## config.mk

```make
export PLATFORM = ihp-sg13g2
export DESIGN_NAME = anc_sample_aligner_flat
export DESIGN_NICKNAME = d
export VERILOG_FILES = /design/src/rtl/anc_sample_aligner_if.sv /design/src/rtl/anc_sample_aligner.sv /design/src/flat_wrapper.sv
export SDC_FILE = /design/constraint.sdc
export NUM_CORES = 1
export LEC_CHECK = 0
export ABC_AREA = 0
export ABC_CLOCK_PERIOD_IN_PS = 1100
export BUFFER_PORTS_ARGS = -buffer_cell sg13g2_buf_2
export CAP_MARGIN = 20
export CORE_UTILIZATION = 52
export DETAILED_ROUTE_END_ITERATION = 8
export HOLD_SLACK_MARGIN = 0.15
export PLACE_DENSITY = 0.85
export SETUP_SLACK_MARGIN = 0.02
export SLEW_MARGIN = 30
export SYNTH_ARGS = -nofsm -noshare
export SYNTH_HDL_FRONTEND = slang
export SYNTH_SLANG_ARGS = --single-unit
```

## constraint.sdc

```tcl
create_clock -name clk -period 1.1 [get_ports clk]
set_clock_uncertainty 0.05 [all_clocks]
set_input_delay 0.11 -clock clk [delete_from_list [all_inputs] [get_ports clk]]
set_output_delay 0.11 -clock clk [all_outputs]
set_load 0.02 [all_outputs]
```

## src/rtl/anc_sample_aligner_if.sv

```systemverilog
// Sample-stream and aligned-frame bundle for anc_sample_aligner.
// The master side produces the three strobed sample streams and the downstream
// ready. The slave side (the aligner) returns the aligned frame.
interface anc_sample_aligner_if #(
  parameter int DW = 16
);
  logic          e_stb;
  logic [DW-1:0] e_smp;
  logic          x_stb;
  logic [DW-1:0] x_smp;
  logic          a_stb;
  logic [DW-1:0] a_smp;
  logic          ctrl_ready;
  logic          frame_valid;
  logic [DW-1:0] e_out;
  logic [DW-1:0] x_out;
  logic [DW-1:0] a_out;

  modport master (
    output e_stb, e_smp, x_stb, x_smp, a_stb, a_smp, ctrl_ready,
    input  frame_valid, e_out, x_out, a_out
  );

  modport slave (
    input  e_stb, e_smp, x_stb, x_smp, a_stb, a_smp, ctrl_ready,
    output frame_valid, e_out, x_out, a_out
  );
endinterface

```

## src/rtl/anc_sample_aligner.sv

```systemverilog
// Collects one sample from each of the error, reference and desired channels
// into a frame. Complete frames are queued in a small FIFO that feeds the
// controller through a valid/ready handshake. Overruns and dropped frames are
// reported through sticky flags and a saturating counter.
module anc_sample_aligner #(
  parameter int DW    = 16,
  parameter int DEPTH = 2      // 2 or 4
) (
  input  logic                   clk,
  input  logic                   rst,
  input  logic                   en,
  input  logic                   clr_err,
  anc_sample_aligner_if.slave    bus,
  output logic [2:0]             ovr_err,
  output logic [7:0]             drop_cnt,
  output logic [2:0]             fifo_level
);
  // Pointer width. DEPTH is a power of two, so natural overflow of the
  // pointers gives the modulo-DEPTH wrap.
  localparam int PW = (DEPTH > 2) ? 2 : 1;

  logic [2:0]      stb;
  logic [DW-1:0]   smp [3];
  logic [DW-1:0]   cap_reg [3];
  logic [2:0]      mask_reg, mask_next, avail, load, ovr_evt;
  logic [2:0]      ovr_reg, ovr_next;
  logic [7:0]      drop_reg, drop_next;
  logic [2:0]      level_reg, level_next;
  logic [PW-1:0]   wr_ptr_reg, rd_ptr_reg;
  logic [3*DW-1:0] mem [DEPTH];
  logic [3*DW-1:0] head;
  logic            push_req, pop, full, do_write, do_drop, frame_valid;

  // Channel index 0 = e, 1 = x, 2 = a. This matches the ovr_err bit order.
  assign stb    = {bus.a_stb, bus.x_stb, bus.e_stb};
  assign smp[0] = bus.e_smp;
  assign smp[1] = bus.x_smp;
  assign smp[2] = bus.a_smp;

  assign push_req    = (mask_reg == 3'b111);
  assign frame_valid = (level_reg != 3'd0);
  assign full        = (level_reg == 3'(DEPTH));
  assign pop         = frame_valid && bus.ctrl_ready;
  assign do_write    = push_req && (!full || pop);
  assign do_drop     = push_req && full && !pop;

  // Decide per channel whether a strobe captures or overruns. On a push edge
  // the frame slot is already free, so those strobes start the next frame.
  always_comb begin
    avail     = push_req ? 3'b000 : mask_reg;
    load      = 3'b000;
    ovr_evt   = 3'b000;
    mask_next = 3'b000;
    if (en) begin
      load      = stb & ~avail;
      ovr_evt   = stb & avail;
      mask_next = avail | stb;
    end
  end

  // Error bookkeeping: clear first, so an event on the same edge still lands.
  always_comb begin
    ovr_next  = (clr_err ? 3'b000 : ovr_reg) | ovr_evt;
    drop_next = clr_err ? 8'd0 : drop_reg;
    if (do_drop && drop_next != 8'hFF) begin
      drop_next = drop_next + 8'd1;
    end
    level_next = level_reg + {2'b00, do_write} - {2'b00, pop};
  end

  // Per-channel capture registers. A sample is loaded only into a free slot.
  generate
    for (genvar gi = 0; gi < 3; gi++) begin : g_cap
      always_ff @(posedge clk) begin
        if (rst) begin
          cap_reg[gi] <= '0;
        end else if (load[gi]) begin
          cap_reg[gi] <= smp[gi];
        end
      end
    end
  endgenerate

  // Mask, error, occupancy and pointer state.
  always_ff @(posedge clk) begin
    if (rst) begin
      mask_reg   <= 3'b000;
      ovr_reg    <= 3'b000;
      drop_reg   <= 8'd0;
      level_reg  <= 3'd0;
      wr_ptr_reg <= '0;
      rd_ptr_reg <= '0;
    end else begin
      mask_reg  <= mask_next;
      ovr_reg   <= ovr_next;
      drop_reg  <= drop_next;
      level_reg <= level_next;
      if (do_write) wr_ptr_reg <= wr_ptr_reg + 1'b1;
      if (pop)      rd_ptr_reg <= rd_ptr_reg + 1'b1;
    end
  end

  // Frame storage. This needs no reset because the outputs are gated by
  // occupancy.
  always_ff @(posedge clk) begin
    if (do_write) begin
      mem[wr_ptr_reg] <= {cap_reg[2], cap_reg[1], cap_reg[0]};
    end
  end

  assign head            = mem[rd_ptr_reg];
  assign bus.frame_valid = frame_valid;
  assign bus.e_out       = frame_valid ? head[DW-1:0]      : '0;
  assign bus.x_out       = frame_valid ? head[2*DW-1:DW]   : '0;
  assign bus.a_out       = frame_valid ? head[3*DW-1:2*DW] : '0;
  assign ovr_err         = ovr_reg;
  assign drop_cnt        = drop_reg;
  assign fifo_level      = level_reg;
endmodule
```

## src/flat_wrapper.sv

```systemverilog
// flat-port wrapper written by rule: the top's interface ports become plain ports
module anc_sample_aligner_flat 
#(
  parameter int DW    = 16,
  parameter int DEPTH = 2               
)
  (clk, rst, en, clr_err, ovr_err, drop_cnt, fifo_level, bus_e_stb, bus_e_smp, bus_x_stb, bus_x_smp, bus_a_stb, bus_a_smp, bus_ctrl_ready, bus_frame_valid, bus_e_out, bus_x_out, bus_a_out);
  anc_sample_aligner_if #(.DW(DW)) bus_i ();
  input  logic clk;
  input  logic rst;
  input  logic en;
  input  logic clr_err;
  output logic [2:0] ovr_err;
  output logic [7:0] drop_cnt;
  output logic [2:0] fifo_level;
  input wire logic [$bits(bus_i.e_stb)-1:0] bus_e_stb;
  input wire logic [$bits(bus_i.e_smp)-1:0] bus_e_smp;
  input wire logic [$bits(bus_i.x_stb)-1:0] bus_x_stb;
  input wire logic [$bits(bus_i.x_smp)-1:0] bus_x_smp;
  input wire logic [$bits(bus_i.a_stb)-1:0] bus_a_stb;
  input wire logic [$bits(bus_i.a_smp)-1:0] bus_a_smp;
  input wire logic [$bits(bus_i.ctrl_ready)-1:0] bus_ctrl_ready;
  output wire logic [$bits(bus_i.frame_valid)-1:0] bus_frame_valid;
  output wire logic [$bits(bus_i.e_out)-1:0] bus_e_out;
  output wire logic [$bits(bus_i.x_out)-1:0] bus_x_out;
  output wire logic [$bits(bus_i.a_out)-1:0] bus_a_out;
  assign bus_i.e_stb = bus_e_stb;
  assign bus_i.e_smp = bus_e_smp;
  assign bus_i.x_stb = bus_x_stb;
  assign bus_i.x_smp = bus_x_smp;
  assign bus_i.a_stb = bus_a_stb;
  assign bus_i.a_smp = bus_a_smp;
  assign bus_i.ctrl_ready = bus_ctrl_ready;
  assign bus_frame_valid = bus_i.frame_valid;
  assign bus_e_out = bus_i.e_out;
  assign bus_x_out = bus_i.x_out;
  assign bus_a_out = bus_i.a_out;
  anc_sample_aligner #(.DW(DW), .DEPTH(DEPTH)) u_core (.clk(clk), .rst(rst), .en(en), .clr_err(clr_err), .bus(bus_i), .ovr_err(ovr_err), .drop_cnt(drop_cnt), .fifo_level(fifo_level));
endmodule
```

==> out/results.ini <==
[status]
status = complete, but fails checks
violations = max-fanout violations, negative setup slack

[cells_and_area]
stdcell_area_mm2 = 0.0210
syn_to_final_growth_pct = 49.6
fin_util_pct = 78.8
largest_reg_flops = 96
nFillCells = 904
finalNonFillerCells = 1132
insertedDiodeCount = 0
drive_gt1_share_pct = 26.6
fin_nets = 1185

[worst_setup_path]
critPathMostFrequentCell = buf_8
worstPathMaxFanout = 8
critPathLaunch = u_core.fifo_level[1]$_SDFF_PP0_
cpPeakStageDelay_ns = 0.19
cp-endpoint = bus_a_out[14]
critPathTopFamily = buffers and inverters
cp_cell_sequence = buf_8 -> nor3_2 -> buf_2 -> buf_8 -> buf_16 -> a21oi_2 -> buf_8
path_buf_inv = 5
path_class = flip-flop to output port
critPathLaunchType = flip-flop
critPathCaptureType = output port
cpMaxStageDelayCell = dfrbpq_2
r2r_cells = 8
timing.rr.start = u_core.fifo_level[1]$_SDFF_PP0_
crit_arrival_ns = 1.22
r2r_slack_ns = -0.09
rr_endpoint = u_core.mem[1][31]$_DFFE_PP_
worst-path-stages = 7
crit_required_ns = 0.94

[clock_tree]
cts_tree = done
insertion_delay_ns = 0.38
numCtsBuffers = 49
cts_max_path_buffers = 3
clk_pin_slew_worst_paths_ns = 0.03
cts.sink_count = 164
htreeDepth = 5
root_buffer = buf_8

[routing]
drtIter0Drc = 406
ant_nets = 0
remaining_drc_errors = 0
drt-metal2-wl_mm = 19.1
route.metal4.wl_mm = 1.35
wl_mm = 32.1
routed_via_density = 5.53
num_vias = 6262
firstDrtPassIters = 4
wl_metal3_mm = 11.6
avgRoutedWirePerCell_um = 28.3

[synthesis]
synth_warnings = 1
synth.most_common_cell = dfrbpq_1
synthFlopType = dfrbpq_1
syn_avg_cell_area_um2 = 20.8
synth_commonest_cells = dfrbpq_1 (164), mux2_1 (129), nand2_1 (72)
ys_types = 35
yosysSeqAreaShare_pct = 57.1
ys_ff_latch = 164
synth_area_leaders = dfrbpq_1 (57%), mux2_1 (17%), nand2b_1 (4.3%), a21oi_1 (4.2%), nand2_1 (3.7%)
synth_simple_gate_area_share_pct = 14.5
synth-compound-area-share_pct = 5.75
syn_area_mm2 = 0.0141
yosys.area.top_type = dfrbpq_1
synthXorXnorAreaFrac_pct = 0.206
muxShareOfSynthArea_pct = 16.6
synth_comb_area_leader = multiplexers
synthCells = 677
synth_top_area_share_pct = 57.1

[grt]
grt_pass1_wl_mm = 45.4
grt_max_degree = 17
overflow = 0
track_usage_pct = 10.1
grt_pass1_vias = 6357
antenna_found_initial = 0

[pwr]
powerDensity_mw_per_mm2 = 725
ir_drop_uv = 13400
power_mw = 15.2
p_leak_nw = 581

[job]
maxCapViolations = 0

[die]
tapCellCount = 0
dieWidth_um = 199
die_y_um = 199
ios = 119
start_util_pct = 52.7
rows = 43
die_area_mm2 = 0.0398
core_area_mm2 = 0.0267

[sta]
hold_viol = 0
tns_ns = -17.08
maxSlewViolCount = 0
fin_ws_ns = -0.278
fin_crit_ns = 1.38
slew_headroom_pct = 91.3
finalSetupViolations = 144
drv_fanout = 1
rsz0062_at_grt = true
timing.final.crit_share_pct = 125
timing.fmax_mhz = 726
worst_slew_pin_slew_ns = 0.217

[placed_design]
dp.cells = 1000
placed_cell_area_mm2 = 0.0166
dp.final_hpwl_mm = 19.0
place.gp.congestion = 0.517
io_buffers = 118

[hold_path]
hold_class = input port to flip-flop
worstHoldStart = bus_x_smp[3]

-- report_power, final --
part	total [mW]	internal (mW)	switching, mW
clock network	6.38	4.33	2.04
logic	0.550	0.305	0.245
registers	8.31	8.25	0.0664
-- metal layers --
layer,up-vias,track usage (%),share of wire [%]
Metal5,-,0,0
Metal4,0,0.412,4.2
Metal3,191,13.5,36
Metal2,2893,28.1,60
Metal1,3178,-,-
-- worst min-delay path by stage --
| stage | depth (start not counted) | to |
|---|---|---|
| 2_1_floorplan | 2 | u_core.mask_reg[1]$_SDFF_PP0_ |
| 3_3_place_gp | 3 | u_core.cap_reg[1][0]$_SDFFCE_PN0P_ |
| 3_5_place_dp | 3 | u_core.cap_reg[1][0]$_SDFFCE_PN0P_ |
| 4_1_cts | 4 | u_core.cap_reg[1][0]$_SDFFCE_PN0P_ |
| 5_1_grt | 4 | u_core.cap_reg[1][3]$_SDFFCE_PN0P_ |
| 6_report | 4 | u_core.cap_reg[1][3]$_SDFFCE_PN0P_ |
-- cells in the final DEF (no fill, tap or decap), types with 5 or more instances in the layout --
cell type	count
buf_1	53
dlygate4sd3_1	59
inv_1	16
dfrbpq_2	8
nor2_1	11
buf_4	7
nor3_1	7
a21oi_1	14
nand3_1	5
nor3_2	8
tiehi	164
a21oi_2	51
buf_8	95
mux2_1	129
nand2_1	72
dfrbpq_1	156
nor2b_1	32
nand4_1	5
buf_2	88
nand2b_1	66
o21ai_1	23
buf_16	37
-- worst min-delay path: cells and delay by family --
kind	cells	cell delay (ns)
AOI/OAI and AO/OA	1	0.04
buffers and inverters	2	0.43
and+or+nand+nor	1	0.03
-- area by class of cell --
type / count / area (um^2) / share of cell area [%]
tie cells: 164 / 1190 / 5.66
repair buffers: 289 / 4660 / 22.1
clock buffers: 50 / 1510 / 7.19
multi-input cells: 449 / 5540 / 26.3
inverters: 12 / 65.3 / 0.311
flip-flops and latches: 164 / 8050 / 38.3
clock inverters: 4 / 21.8 / 0.104
-- per-stage QoR --
stage	worst slack [ns]	hold slack, ns
after floorplan	-0.113	0.155
after global placement	-0.0212	0.220
after detailed placement	-0.0438	0.224
after CTS	-0.291	0.207
after global routing	-0.350	0.213
final	-0.278	0.222
-- cells by family (layout without fill, tap and decap cells) --
kind of cell,after synthesis,in the layout
XOR/XNOR,2,2
AND/OR/NAND/NOR,229,229
multiplexers,129,129
other,1,164
flip-flops,164,164
AO/OA/AOI/OAI,89,89
buffers and inverters,63,355
-- repair_timing --
action / in CTS / in global routing
hold buffers: 60 / 0
pin swaps: 2 / 13
setup buffers: 5 / 14
hold endpoints to repair: 67 / 0
resized for setup: 110 / 75
setup endpoints to repair: 111 / 163
No activity file was read; power rests on OpenSTA's default activity.
